[src/rtl/fp_div_pkg.sv]
// Shared types, constants and IEEE-754 single field helpers for the divider issuer.
package fp_div_pkg;

   typedef enum logic [1:0] {IDLE, ISSUE, WAIT, OUT} state_t;

   localparam logic [31:0] QNAN      = 32'h7FC0_0000;
   localparam logic [31:0] POS_INF   = 32'h7F80_0000;
   localparam logic [31:0] SIGN_MASK = 32'h8000_0000;

   function automatic logic sign_of(input logic [31:0] x);
      return x[31];
   endfunction

   function automatic logic [7:0] exp_of(input logic [31:0] x);
      return x[30:23];
   endfunction

   function automatic logic [22:0] man_of(input logic [31:0] x);
      return x[22:0];
   endfunction

endpackage

[src/rtl/fp_special_classifier.sv]
// Combinational detector for divide operand pairs whose quotient is known
// without running the Divider (NaN, zero and infinity cases).
module fp_special_classifier
   import fp_div_pkg::*;
#(
   parameter logic [31:0] NAN_VAL = 32'h7FC0_0000
) (
   input  logic [31:0] a,
   input  logic [31:0] b,
   output logic        is_special,
   output logic [31:0] result,
   output logic        nan
);

   logic a_nan, b_nan, a_inf, b_inf, a_zero, b_zero, sgn;

   // Operand classes; denormals are treated as finite non-zero values
   always_comb begin
      a_nan  = (exp_of(a) == 8'hFF) && (man_of(a) != 23'd0);
      b_nan  = (exp_of(b) == 8'hFF) && (man_of(b) != 23'd0);
      a_inf  = (exp_of(a) == 8'hFF) && (man_of(a) == 23'd0);
      b_inf  = (exp_of(b) == 8'hFF) && (man_of(b) == 23'd0);
      a_zero = (exp_of(a) == 8'h00) && (man_of(a) == 23'd0);
      b_zero = (exp_of(b) == 8'h00) && (man_of(b) == 23'd0);
      sgn    = sign_of(a) ^ sign_of(b);
   end

   // Priority: invalid ops first, then infinite results, then zero results
   always_comb begin
      is_special = 1'b0;
      result     = '0;
      nan        = 1'b0;
      if (a_nan || b_nan || (a_zero && b_zero) || (a_inf && b_inf)) begin
         is_special = 1'b1;
         result     = NAN_VAL;
         nan        = 1'b1;
      end else if (b_zero || a_inf) begin
         is_special = 1'b1;
         result     = POS_INF | (sgn ? SIGN_MASK : 32'h0);
      end else if (a_zero || b_inf) begin
         is_special = 1'b1;
         result     = sgn ? SIGN_MASK : 32'h0;
      end
   end

endmodule

[src/rtl/fp_div_issuer.sv]
// Initiator for the Divider En/Ready handshake: takes operand pairs on a
// valid/ready stream, pulses En, waits for a Ready or NaN rising edge (or
// times out) and returns the quotient on a valid/ready stream.
// Optional build macro: FP_DIV_ISSUER_BYPASS_EN (special operands skip the Divider).
module fp_div_issuer #(
   parameter int unsigned EN_PULSE_CYCLES = 2,
   parameter int unsigned TIMEOUT_CYCLES  = 64,
   parameter logic [31:0] QNAN            = 32'h7FC0_0000
) (
   input  logic        clk,
   input  logic        reset,
   input  logic        in_valid,
   output logic        in_ready,
   input  logic [31:0] in_a,
   input  logic [31:0] in_b,
   output logic [31:0] div_a,
   output logic [31:0] div_b,
   output logic        div_en,
   input  logic [31:0] div_result,
   input  logic        div_ready,
   input  logic        div_nan,
   output logic        out_valid,
   input  logic        out_ready,
   output logic [31:0] out_result,
   output logic        out_nan,
   output logic        out_timeout,
   output logic        busy
);
   import fp_div_pkg::*;

   localparam int unsigned PCW = 4;
   localparam int unsigned WCW = $clog2(TIMEOUT_CYCLES);
   localparam int unsigned DCW = 8;

   state_t           state, state_d;
   logic [31:0]      div_a_d, div_b_d, out_result_d, pend_res, pend_res_d;
   logic             div_en_d, out_valid_d, out_nan_d, out_timeout_d;
   logic [PCW-1:0]   pulse_cnt, pulse_cnt_d;
   logic [WCW-1:0]   wait_cnt, wait_cnt_d;
   logic [DCW-1:0]   ign_cnt, ign_cnt_d;
   logic             ready_q, nan_q, pend, pend_d, pend_nan, pend_nan_d;
   logic             comp;
   logic [31:0]      comp_res;

`ifdef FP_DIV_ISSUER_BYPASS_EN
   logic             sp_special;
   logic [31:0]      sp_result;
   logic             sp_nan;

   fp_special_classifier #(.NAN_VAL(QNAN)) u_classifier (
      .a          (in_a),
      .b          (in_b),
      .is_special (sp_special),
      .result     (sp_result),
      .nan        (sp_nan)
   );
`endif

   // Completion is edge-only so a level left over from the previous op is ignored
   always_comb begin
      comp     = (div_ready & ~ready_q) | (div_nan & ~nan_q);
      comp_res = div_nan ? QNAN : div_result;
   end

   assign in_ready = (state == IDLE);
   assign busy     = (state != IDLE);

   // Next-state and registered-output computation
   always_comb begin
      state_d       = state;
      div_a_d       = div_a;
      div_b_d       = div_b;
      div_en_d      = div_en;
      pulse_cnt_d   = pulse_cnt;
      wait_cnt_d    = wait_cnt;
      out_valid_d   = out_valid;
      out_result_d  = out_result;
      out_nan_d     = out_nan;
      out_timeout_d = out_timeout;
      pend_d        = pend;
      pend_res_d    = pend_res;
      pend_nan_d    = pend_nan;
      ign_cnt_d     = ign_cnt;
      case (state)
         IDLE: begin
            if (comp) ign_cnt_d = ign_cnt + DCW'(1);
            if (in_valid) begin
               div_a_d     = in_a;
               div_b_d     = in_b;
               pulse_cnt_d = '0;
               pend_d      = 1'b0;
`ifdef FP_DIV_ISSUER_BYPASS_EN
               if (sp_special) begin
                  out_valid_d   = 1'b1;
                  out_result_d  = sp_result;
                  out_nan_d     = sp_nan;
                  out_timeout_d = 1'b0;
                  state_d       = OUT;
               end else begin
                  div_en_d = 1'b1;
                  state_d  = ISSUE;
               end
`else
               div_en_d = 1'b1;
               state_d  = ISSUE;
`endif
            end
         end
         ISSUE: begin
            pulse_cnt_d = pulse_cnt + PCW'(1);
            if (comp && !pend) begin
               pend_d     = 1'b1;
               pend_res_d = comp_res;
               pend_nan_d = div_nan;
            end
            if (pulse_cnt == PCW'(EN_PULSE_CYCLES - 1)) begin
               div_en_d   = 1'b0;
               wait_cnt_d = '0;
               state_d    = WAIT;
            end
         end
         WAIT: begin
            wait_cnt_d = wait_cnt + WCW'(1);
            if (pend || comp) begin
               out_valid_d   = 1'b1;
               out_result_d  = pend ? pend_res : comp_res;
               out_nan_d     = pend ? pend_nan : div_nan;
               out_timeout_d = 1'b0;
               pend_d        = 1'b0;
               state_d       = OUT;
            end else if (wait_cnt == WCW'(TIMEOUT_CYCLES - 1)) begin
               out_valid_d   = 1'b1;
               out_result_d  = QNAN;
               out_nan_d     = 1'b1;
               out_timeout_d = 1'b1;
               state_d       = OUT;
            end
         end
         OUT: begin
            if (comp) ign_cnt_d = ign_cnt + DCW'(1);
            if (out_ready) begin
               out_valid_d = 1'b0;
               state_d     = IDLE;
            end
         end
         default: state_d = IDLE;
      endcase
   end

   // State and output registers; reset discards any in-flight op
   always_ff @(posedge clk or negedge reset) begin
      if (!reset) begin
         state       <= IDLE;
         div_a       <= '0;
         div_b       <= '0;
         div_en      <= 1'b0;
         pulse_cnt   <= '0;
         wait_cnt    <= '0;
         out_valid   <= 1'b0;
         out_result  <= '0;
         out_nan     <= 1'b0;
         out_timeout <= 1'b0;
         ready_q     <= 1'b0;
         nan_q       <= 1'b0;
         pend        <= 1'b0;
         pend_res    <= '0;
         pend_nan    <= 1'b0;
         ign_cnt     <= '0;
      end else begin
         state       <= state_d;
         div_a       <= div_a_d;
         div_b       <= div_b_d;
         div_en      <= div_en_d;
         pulse_cnt   <= pulse_cnt_d;
         wait_cnt    <= wait_cnt_d;
         out_valid   <= out_valid_d;
         out_result  <= out_result_d;
         out_nan     <= out_nan_d;
         out_timeout <= out_timeout_d;
         ready_q     <= div_ready;
         nan_q       <= div_nan;
         pend        <= pend_d;
         pend_res    <= pend_res_d;
         pend_nan    <= pend_nan_d;
         ign_cnt     <= ign_cnt_d;
      end
   end

endmodule

[config.mk]
export PLATFORM = ihp-sg13g2
export DESIGN_NAME = fp_div_issuer
export DESIGN_NICKNAME = d
export VERILOG_FILES = /design/src/rtl/fp_div_pkg.sv /design/src/rtl/fp_special_classifier.sv /design/src/rtl/fp_div_issuer.sv
export SDC_FILE = /design/constraint.sdc
export NUM_CORES = 1
export LEC_CHECK = 0
export ABC_AREA = 0
export BUFFER_PORTS_ARGS = -buffer_cell sg13g2_buf_2
export CAP_MARGIN = 10
export CORE_MARGIN = 20
export CORE_UTILIZATION = 33
export CTS_CLUSTER_DIAMETER = 100
export DETAILED_ROUTE_END_ITERATION = 8
export PLACE_DENSITY_LB_ADDON = 0.15
export SLEW_MARGIN = 20
export SYNTH_ARGS = -nofsm -noshare
export SYNTH_HDL_FRONTEND = slang
export SYNTH_SLANG_ARGS = --single-unit
[constraint.sdc]
create_clock -name clk -period 2.9 [get_ports clk]
set_input_delay 0.435 -clock clk [delete_from_list [all_inputs] [get_ports clk]]
set_output_delay 0.435 -clock clk [all_outputs]
set_load 0.1 [all_outputs]
== Yosys cells after proc, flatten, opt, wreduce, memory -nomap -nowiden ==
Cells that the tools add are included.

* Bits in registers: 148
* Bits in latches: 0
* Bits in writable memories: 0
* ROM bits: 0
* Bits of input ports: 102
* Output and inout port bits: 102
* Word-level logic and storage cells: 80
* Memories kept: 0

* Add/sub/neg operators: 2
* $mul: 0
* Divide/modulo/power cells: 0
* Order comparisons: 0
* Equal/unequal tests: 11
* Shift operators: 0
* Muxes and demuxes: 28
* Bitwise operators: 5
* Reductions and logical operators: 19

{| class="wikitable"
|+ Operators with widths
! cell !! count
|-
| $mux 32 || 4
|-
| $pmux 6 s2 || 1
|-
| $mux 1 || 11
|-
| $mux 2 || 5
|-
| $ne 2x2->1 const B || 5
|-
| $reduce_and 2->1 || 5
|-
| $reduce_bool 2->1 || 5
|-
| $pmux 2 s4 || 1
|-
| $pmux 4 s2 || 1
|-
| $reduce_and 4->1 || 2
|-
| $add 6x1->6 const B || 1
|-
| $eq 6x6->1 const B || 1
|-
| $mux 6 || 1
|-
| $reduce_and 3->1 || 2
|-
| $add 4x1->4 const B || 1
|-
| $eq 2x2->1 const B || 2
|-
| $eq 4x1->1 const B || 1
|-
| $mux 4 || 1
|-
| $pmux 1 s2 || 2
|-
| $ne 3x3->1 const B || 1
|-
| $pmux 1 s3 || 1
|-
| $reduce_bool 3->1 || 1
|-
| $and 1x1->1 || 2
|-
| $eq 2x1->1 const B || 1
|-
| other kinds (6) || 7
|}

== Depth between registers and ports, before layout ==
Gate-level depths: netlist (run 1).

* Depth after elaboration: 6
* Gate-level depth with buffers: 8
* Depth with buffers taken out: 5

== Least setup slack after synthesis (run 1) ==
Ideal clock, no wire load.

* Path type: register to register
* Start point: reg state[1]
* End point: reg div_a[0]
* Arrival time: 1,528 ps
* Data required time: 2,776 ps
* Slack: 1,248 ps
* Stages on the path, launching flop included: 9
* Buffers on the path: 3
* Period minus slack after synthesis: 1,652 ps
* Cell sequence: dfrbpq_1 -> buf_8 -> inv_2 -> nand2_2 -> inv_1 -> nand2_1 -> buf_4 -> buf_8 -> mux2_1

* Cells in the longest elaborated chain, start to end: 2

{| class="wikitable"
|+ RTL lines
! what !! RTL line !! source
|-
| start: declaration || fp_div_issuer.sv:35 || <nowiki>state_t state, state_d;</nowiki>
|-
| start signal: assignment || fp_div_issuer.sv:170 || <nowiki>state <= state_d;</nowiki>
|-
| $logic_not 2->1 || -- ||
|-
| named net in_ready || fp_div_issuer.sv:13 || <nowiki>output logic in_ready,</nowiki>
|-
| $reduce_and 2->1 (no source line) || -- ||
|-
| end signal: assignment || fp_div_issuer.sv:171 || <nowiki>div_a <= div_a_d;</nowiki>
|-
| end: declaration || fp_div_issuer.sv:16 || <nowiki>output logic [31:0] div_a,</nowiki>
|}

The timed path passes the listed nets, and every way through them passes these cells.
A chain may end at the register's enable or synchronous reset.

== Final worst setup path (run 1) ==
* Start point: reg state[0]
* End point: out in_ready

* Cells in the longest elaborated chain, start to end: 1

{| class="wikitable"
|+ RTL lines
! what !! RTL line !! source
|-
| $logic_not 2->1 || fp_div_issuer.sv:65 || <nowiki>assign in_ready = (state == IDLE);</nowiki>
|-
| end: declaration || fp_div_issuer.sv:13 ||
|}

Every way passes these cells.

==> results of run 1 <==
## critical path, cell delays in order (launching register included)
cell	delay, ps
dfrbpq_1	220
inv_2	70
buf_1	190
nand2_2	90
inv_1	50
buf_2	220
## per-stage QoR
stage | hold WS (ps) | area [um2] | setup slack [ps]
global placement | 287 | 13900 | 1170
detailed placement | 286 | 13900 | 1080
finish | 170 | 15500 | 1270
floorplan | 286 | 12300 | 1250
CTS | 154 | 15500 | 1230
global route | 136 | 15500 | 1070
## state kept, by name, summed over array words and instances (netlist names)
name and count:
div_a 32, div_b 32, div_en 1, nan_q 1, out_nan 1, out_result 32, out_timeout 1, out_valid 1
pend 1, pend_nan 1, pend_res 32, pulse_cnt 4, ready_q 1, state 2, wait_cnt 6
## layout by cell type (no fill, tap or decap)
| cell | netlist | layout |
|---|---|---|
| buf_2 | 4 | 204 |
| dfrbpq_1 | 148 | 148 |
| mux2_1 | 110 | 110 |
| buf_1 | 8 | 68 |
| buf_8 | 18 | 33 |
| nand3_1 | 32 | 32 |
| nand2_1 | 31 | 31 |
| o21ai_1 | 31 | 31 |
| inv_1 | 16 | 28 |
| nor2b_1 | 26 | 26 |
| mux2_2 | 23 | 23 |
| nor2_1 | 17 | 17 |
| buf_16 | 3 | 16 |
| a22oi_1 | 13 | 13 |
| or2_1 | 10 | 10 |
| a21oi_1 | 5 | 5 |
| nand2b_1 | 4 | 4 |
| xor2_1 | 3 | 3 |
| inv_2 | 2 | 2 |
| nor2b_2 | 2 | 2 |
| nand4_1 | 2 | 2 |
| nand3b_1 | 2 | 2 |
| nor2_2 | 2 | 2 |
| a221oi_1 | 2 | 2 |
| nand2_2 | 1 | 1 |
| and3_1 | 1 | 1 |
| nor3_2 | 1 | 1 |
| a21oi_2 | 1 | 1 |
| a21o_1 | 1 | 1 |
| xnor2_1 | 1 | 1 |
| and4_1 | 1 | 1 |
| nor3_1 | 1 | 1 |
## metal layers
layer   vias up  share of wire [%]  global-route usage [%]
Metal5        -                  0                       0
Metal4        0               0.35                       0
Metal3       36                 45                    10.7
Metal2     2145                 55                    16.0
Metal1     2529                  -                       -
## cell families after synthesis
| logic type | synth area share (%) |
|---|---|
| DFF | 59.0 |
| muxes | 20.0 |
| and+or+nand+nor | 9.43 |
| buffers and inverters | 6.86 |
| AOI/OAI and AO/OA | 4.26 |
| xor gates and xnor gates | 0.472 |
## worst paths after layout
kind                            cells after the start  slack (ps)                  endpoint                    start
worst max-delay path                                5        1270                  in_ready     state[0]$_DFFE_PN0P_
min in group asynchronous                           1         270     div_b[13]$_DFFE_PN0P_                    reset
worst max register to register                      7        1310  pend_res[30]$_DFFE_PN0P_     state[0]$_DFFE_PN0P_
max in group asynchronous                           4        1810      div_b[8]$_DFFE_PN0P_                    reset
worst min-delay path                                1         170         ready_q$_DFF_PN0_                div_ready
worst min register to register                      2         300   out_timeout$_DFFE_PN0P_  out_timeout$_DFFE_PN0P_
## area by class of cell
type | count | area, um2 | area share [%]
Inverter | 18 | 102 | 0.657
Sequential cell | 148 | 7250 | 46.9
Timing Repair Buffer | 272 | 2340 | 15.2
Multi-Input combinational cell | 323 | 4200 | 27.1
Clock inverter | 12 | 65.3 | 0.422
Clock buffer | 49 | 1500 | 9.73
## power by group
| part | switching [W] | internal (W) | total, W |
|---|---|---|---|
| sequential | 0.000331 | 0.00405 | 0.00439 |
| clock | 0.000725 | 0.00165 | 0.00237 |
| combinational | 0.00305 | 0.00118 | 0.00423 |
## Yosys cell counts
cell,instances
buf_4,5
nor3_2,1
dlygate4sd1_1,1
mux2_2,23
nand4_1,2
a21o_1,1
o21ai_1,31
buf_16,3
nor2b_1,26
a21oi_2,1
a221oi_1,2
dfrbpq_1,148
a22oi_1,13
nand2_1,31
nor3_1,1
nand3b_1,2
nor2b_2,2
xor2_1,3
inv_2,2
nand2b_1,4
or2_1,10
nand3_1,32
buf_1,8
and4_1,1
xnor2_1,1
nor2_1,17
buf_8,18
a21oi_1,5
inv_1,16
nand2_2,1
buf_2,4
and3_1,1
mux2_1,110
nor2_2,2
==> reports/results.ini, run 1 <==
[critical_path]
crit_path_end_kind=primary output
crit_path_start_kind=flop
crit_fanout=7
critical_path_required_ps=2470
arrival_ps=1200
critPathKind=flop to primary output

[cells_and_area]
nets=914
n_fill_cell=2192
drive_gt1_share_pct=34.7
n_antenna_cell=0
area_delta_synth_final_pct=25.8
fin_util_pct=42.5
layout.cells.non_filler=822

[routing]
dr.pass1.iters=4
ant_nets=0
post-route-drc-count=0
wl_metal3_mm=11.9
drt_iter0_markers=206
metal2Wirelength_mm=14.6
via_per_inst=5.73
post_drt_wl_per_cell_um=32.4
dr_wl_metal4_um=92
wirelength_mm=26.6
vias=4710

[die]
dieArea_um2=54300
coreArea_um2=36400
die_h_um=233
dieWidth_um=233
io_pins=204
taps=0
start_util_pct=33.8
core.rowCount=50

[logic_synthesis]
yosys-top-cells-area=dfrbpq_1, mux2_1, mux2_2, buf_8, nand3_1
avgSynthCellArea_um2=23.3
synth-seq-cells=148
synth_top_cell_by_area=dfrbpq_1
ys_seq_area_share_pct=59.0
ys_warn_count=1
synthDistinctLibCells=34
syn_area_um2=12300
syn_inst=528
syn_nets=630
synth_top_area_share_pct=59.0

[sta]
maxSlewViolCount=0
period_needed_ps=1630
drv_fanout=1
final-setup-viol-count=0
finalCritPeriodShare_pct=56.2
hold_viol_final=0
fin_worst_skew_ps=5.02
rsz0062_at_grt=false
maxSlewHeadroom_pct=86.4
finalSetupTns_ps=0
fmax_mhz=613
worstMarginPinSlew_ps=340

[power]
peakVddDrop_mv=9.37
power_w=0.0110
power_density_nw_per_um2=711
leakagePower_nw=1420

[run]
cap_viol_max_count=0

[placed_design]
place.gp.congestion=0.567
portBuffers=203
dp_hpwl_mm=21.0
dp_cells=761

[grt]
grt_usage_pct=6.53
antenna_found_initial=0
grt_max_degree=17
grt_pass1_wl_mm=40.0
grt_pass1_vias=5326
grt.overflow.total=0

[cts]
cts_setup_buffers=0
cts-root-buf=buf_8
cts_resized=0
cts_buffer_depth=3
hold_buffers=0
worstSkewPairLatency_ps=370
cts_sinks=148
clk_pin_slew_ps=30
numCtsBuffers=49
htree_levels=5
cts_tree=done

[min_path]
min_path_type=input pin to flop

[status]
status=finished, violations left
failed_checks=fanout limit

Power figures use the tool's default switching activity.
==> run 2: changes to the inputs <==
clock period = 1.4 ns   (was 2.9 ns; I/O delays follow)
==> reports/results.ini, run 2 (synthesis gave the netlist of run 1 again) <==
[status]
status=finished, violations left
failed_checks=fanout limit

[routing]
metal2Wirelength_mm=15.5
wirelength_mm=26.7
post_drt_wl_per_cell_um=31.7
drt_iter0_markers=209
dr.pass1.iters=4
vias=4840
via_per_inst=5.74
wl_metal3_mm=11.2
dr_wl_metal4_um=60
post-route-drc-count=0
topRoutingLayerUsed=Metal4
ant_nets=0

[cts]
htree_levels=5
cts_buffer_depth=3
cts_setup_buffers=0
worstSkewPairLatency_ps=370
cts_sinks=148
numCtsBuffers=49
cts_tree=done
clk_pin_slew_ps=30
cts-root-buf=buf_8

[critical_path]
cp_slowest_cell=dlygate4sd3_1
critical-path-top-delay-family=buffers and inverters
arrival_ps=1470
critPathMaxStageDelay_ps=350
crit_path_start_kind=input pin
critPathKind=input pin to flop
crit_fanout=7
worst-path-buf-inv=4
critical_path_required_ps=1640
crit_path_end_kind=flop
path_cells=dlygate4sd3_1 -> buf_2 -> nor2b_2 -> buf_2 -> buf_1 -> nand3_1 -> o21ai_1 -> mux2_2
crit_top_cell=buf_2

[die]
dieWidth_um=233
start_util_pct=33.8
dieArea_um2=54300
io_pins=204
core.rowCount=50
taps=0
coreArea_um2=36400
die_h_um=233

[sta]
fmax_mhz=818
finalCritPeriodShare_pct=87.3
worstMarginPinSlew_ps=352
hold_viol_final=0
rsz0062_at_grt=false
drv_fanout=1
fin_worst_skew_ps=5.05
finalSetupTns_ps=0
maxSlewViolCount=0
final-setup-viol-count=0
maxSlewHeadroom_pct=86.0
period_needed_ps=1220

[power]
peakVddDrop_mv=18.2
leakagePower_nw=1410
power_density_nw_per_um2=1450
power_w=0.0229

[placed_design]
place.gp.congestion=0.545
dp_hpwl_mm=21.2
placed_area_um2=14100
portBuffers=203

[grt]
grt_max_degree=17
grt_usage_pct=6.48
grt.overflow.total=0
grt_pass1_vias=5450
antenna_found_initial=0
grt_pass1_wl_mm=40.0

[cells_and_area]
drive_gt1_share_pct=36.9
design_area_um2=15800
area_delta_synth_final_pct=28.9
final_common_cell=buf_2
final_cell_mix=buf_2, dfrbpq_1, mux2_1
n_antenna_cell=0
nets=935

[run]
cap_viol_max_count=0

[min_path]
min_path_type=input pin to flop

-- run 2: cell types whose count changed in the layout (fill, tap and decap cells not counted) --
cell / change
buf_2: +14
inv_4: +1
buf_8: +4
inv_1: -1
buf_1: -13
buf_4: +7
dlygate4sd3_1: +9
-- run 2: layout make-up --
class	count	area, um2
clock inverter	12	65.3
multi-input combinational	323	4200
clock buffer	49	1500
inverter	18	107
sequential	148	7250
fill	2146	20500
timing repair buffer	293	2720
-- run 2: worst reg2reg max path, delay by kind of cell (launching register included) --
family                 cells  stage delay (ps)
buffers and inverters      2              250
AOI/OAI and AO/OA          1              110
DFF                        1              230
muxes                      1              200
and+or+nand+nor            2              310
-- run 2: path summary, 6_finish.rpt --
kind | start | end | slack, ps | cells past startpoint
worst min register to register | out_timeout$_DFFE_PN0P_ | out_timeout$_DFFE_PN0P_ | 300 | 2
max in group asynchronous | reset | pend_res[24]$_DFFE_PN0P_ | 820 | 3
worst min-delay path | in_a[25] | div_a[25]$_DFFE_PN0P_ | 40 | 2
worst max register to register | wait_cnt[0]$_DFFE_PN0P_ | out_result[0]$_DFFE_PN0P_ | 180 | 6
worst max-delay path | div_ready | out_result[14]$_DFFE_PN0P_ | 180 | 8
min in group asynchronous | reset | pend_res[18]$_DFFE_PN0P_ | 130 | 1
-- run 2: per-stage QoR --
step                      hold WS (ps)  utilization [%]  cells  worst slack [ps]
after floorplan                    242                -    528              22.0
after global placement             298             38.8    773               202
after detailed placement           299             38.8    773               170
after CTS                         4.10             43.2    836               174
after global routing             0.208             43.6    843              99.1
final                             36.7             43.6    843               178
-- run 2: repair_timing --
item,CTS,global route
resized for setup,0,0
hold endpoints to repair,2,7
hold buffers,2,7
-- run 2: report_power, final --
| group | internal [W] | switching [W] |
|---|---|---|
| clock network | 0.00341 | 0.00151 |
| logic | 0.00257 | 0.00634 |
| registers | 0.00840 | 0.000672 |
-- run 2: per-layer routing --
layer   GRT usage (%)  up-vias
Metal5              0        -
Metal4              0        0
Metal3           10.0       24
Metal2           16.6     2251
Metal1              -     2565
==> run 3: changes to the inputs <==
==> constraint.sdc (replaced) <==
create_clock -name clk -period 1.4 [get_ports clk]
set_input_delay 0.07 -clock clk [delete_from_list [all_inputs] [get_ports clk]]
set_output_delay 0.07 -clock clk [all_outputs]
set_load 0.1 [all_outputs]
==> reports/results.ini, run 3 (synthesis gave the netlist of run 1 again) <==
[die]
start_util_pct=33.8
core.rowCount=50
taps=0
dieWidth_um=233
coreArea_um2=36400
dieArea_um2=54300
die_h_um=233
io_pins=204

[critical_path]
critPathKind=flop to flop
cp_slowest_cell=dfrbpq_1
crit_path_start_kind=flop
rr_worst_depth=6
crit_path_end_kind=flop
crit_fanout=8
arrival_ps=1520
worst-path-buf-inv=2
path_depth=6
path_cells=and3_1 -> nand4_1 -> a21oi_2 -> buf_8 -> buf_2 -> mux2_2
critical_path_required_ps=1650
critical-path-top-delay-family=simple AND/OR/NAND/NOR gates
critPathMaxStageDelay_ps=230

[placed_design]
dp_slack_ps=86.9
dp_cells=776
portBuffers=203
dp_hpwl_mm=20.8
place.gp.congestion=0.540
placed_area_um2=14100

[cells_and_area]
n_fill_cell=2019
final_cell_mix=buf_2, dfrbpq_1, mux2_1
design_area_um2=17300
n_antenna_cell=0
area_delta_synth_final_pct=41.0
nets=1030
drive_gt1_share_pct=31.9
regArea_um2=7250
layout.cells.non_filler=938
final_common_cell=buf_2
multi_input_area_um2=4200

[min_path]
min_path_type=input pin to flop
hold_path_depth=2

[grt]
grt_max_degree=17
grt.overflow.total=0
grt_pass1_wl_mm=41.6
grt_usage_pct=6.70
grt_pass1_vias=5738
antenna_found_initial=0

[power]
p_sw_w=0.00852
p_int_w=0.0145
power_frac_seq_pct=39.5
leakagePower_nw=1350
peakVddDrop_mv=14.7
comb_power_share_pct=39.3
p_clk_share_pct=21.3
power_density_nw_per_um2=1330
sw_frac_of_total_pct=37.0

[sta]
finalSetupTns_ps=0
whs_ps=192
layout_setup_ws_ps=134
fin_worst_skew_ps=4.10
drv_fanout=1
worstMarginPinSlew_ps=332
finalCritPeriodShare_pct=90.4
period_needed_ps=1270
final-setup-viol-count=0
hold_viol_final=0
fmax_mhz=790
maxSlewViolCount=0
rsz0062_at_grt=false
maxSlewHeadroom_pct=86.8

[routing]
post-route-drc-count=0
vias=5170
ant_nets=0
drt_iter0_markers=260
post_drt_wl_per_cell_um=29.3
dr.pass1.iters=4
wirelength_mm=27.5
via_per_inst=5.51

[cts]
cts_tree=done
numCtsBuffers=49
clk_pin_slew_ps=30
htree_levels=5
cts_sinks=148
worstSkewPairLatency_ps=370
cts_buffer_depth=3
cts-root-buf=buf_8

[status]
failed_checks=fanout limit
status=finished, violations left

[run]
cap_viol_max_count=0

[run 3: layer usage]
| layer | global-route usage [%] | wire length [um] | vias to the layer above |
|---|---|---|---|
| Metal1 | - | - | 2753 |
| Metal2 | 17.5 | 15800 | 2376 |
| Metal3 | 10.1 | 11300 | 41 |
| Metal4 | 0.0803 | 326 | 0 |
| Metal5 | 0 | 0 | - |
[run 3: area by class of cell]
type,instances,share of cell area [%]
timing repair buffer,388,24.2
inverter,18,0.618
sequential,148,41.9
clock inverter,12,0.377
clock buffer,49,8.68
multi-input combinational,323,24.2
[run 3: through the flow]
| step | util (%) | power (W) |
|---|---|---|
| 2_1_floorplan | - | 0.0164 |
| 3_3_place_gp | 38.7 | 0.0180 |
| 3_5_place_dp | 38.8 | 0.0181 |
| 4_1_cts | 47.6 | 0.0232 |
| 5_1_grt | 47.6 | 0.0239 |
| 6_report | 47.6 | 0.0230 |
[run 3: repair_timing]
item	4_1_cts	5_1_grt
hold buffers	101	0
resized for setup	0	1
hold endpoints to repair	114	0
endpoints found under the setup margin	0	6
setup buffers	0	0
[run 3: final timing paths]
| kind | end | slack [ps] | startpoint |
|---|---|---|---|
| max | out_result[31]$_DFFE_PN0P_ | 130 | wait_cnt[0]$_DFFE_PN0P_ |
| min | ready_q$_DFF_PN0_ | 190 | div_ready |
| max reg2reg | out_result[31]$_DFFE_PN0P_ | 130 | wait_cnt[0]$_DFFE_PN0P_ |
| min reg2reg | out_timeout$_DFFE_PN0P_ | 300 | out_timeout$_DFFE_PN0P_ |
| max in group asynchronous | div_a[3]$_DFFE_PN0P_ | 570 | reset |
| min in group asynchronous | div_b[29]$_DFFE_PN0P_ | 340 | reset |
[run 3: power by group through the flow]
stage               clock network [W]  registers, W  logic (W)
global placement                    0       0.00912    0.00889
finish                        0.00489       0.00910    0.00904
detailed placement                  0       0.00915    0.00893
floorplan                           0        0.0135    0.00286
global route                  0.00518       0.00927    0.00947
CTS                           0.00498       0.00912    0.00912
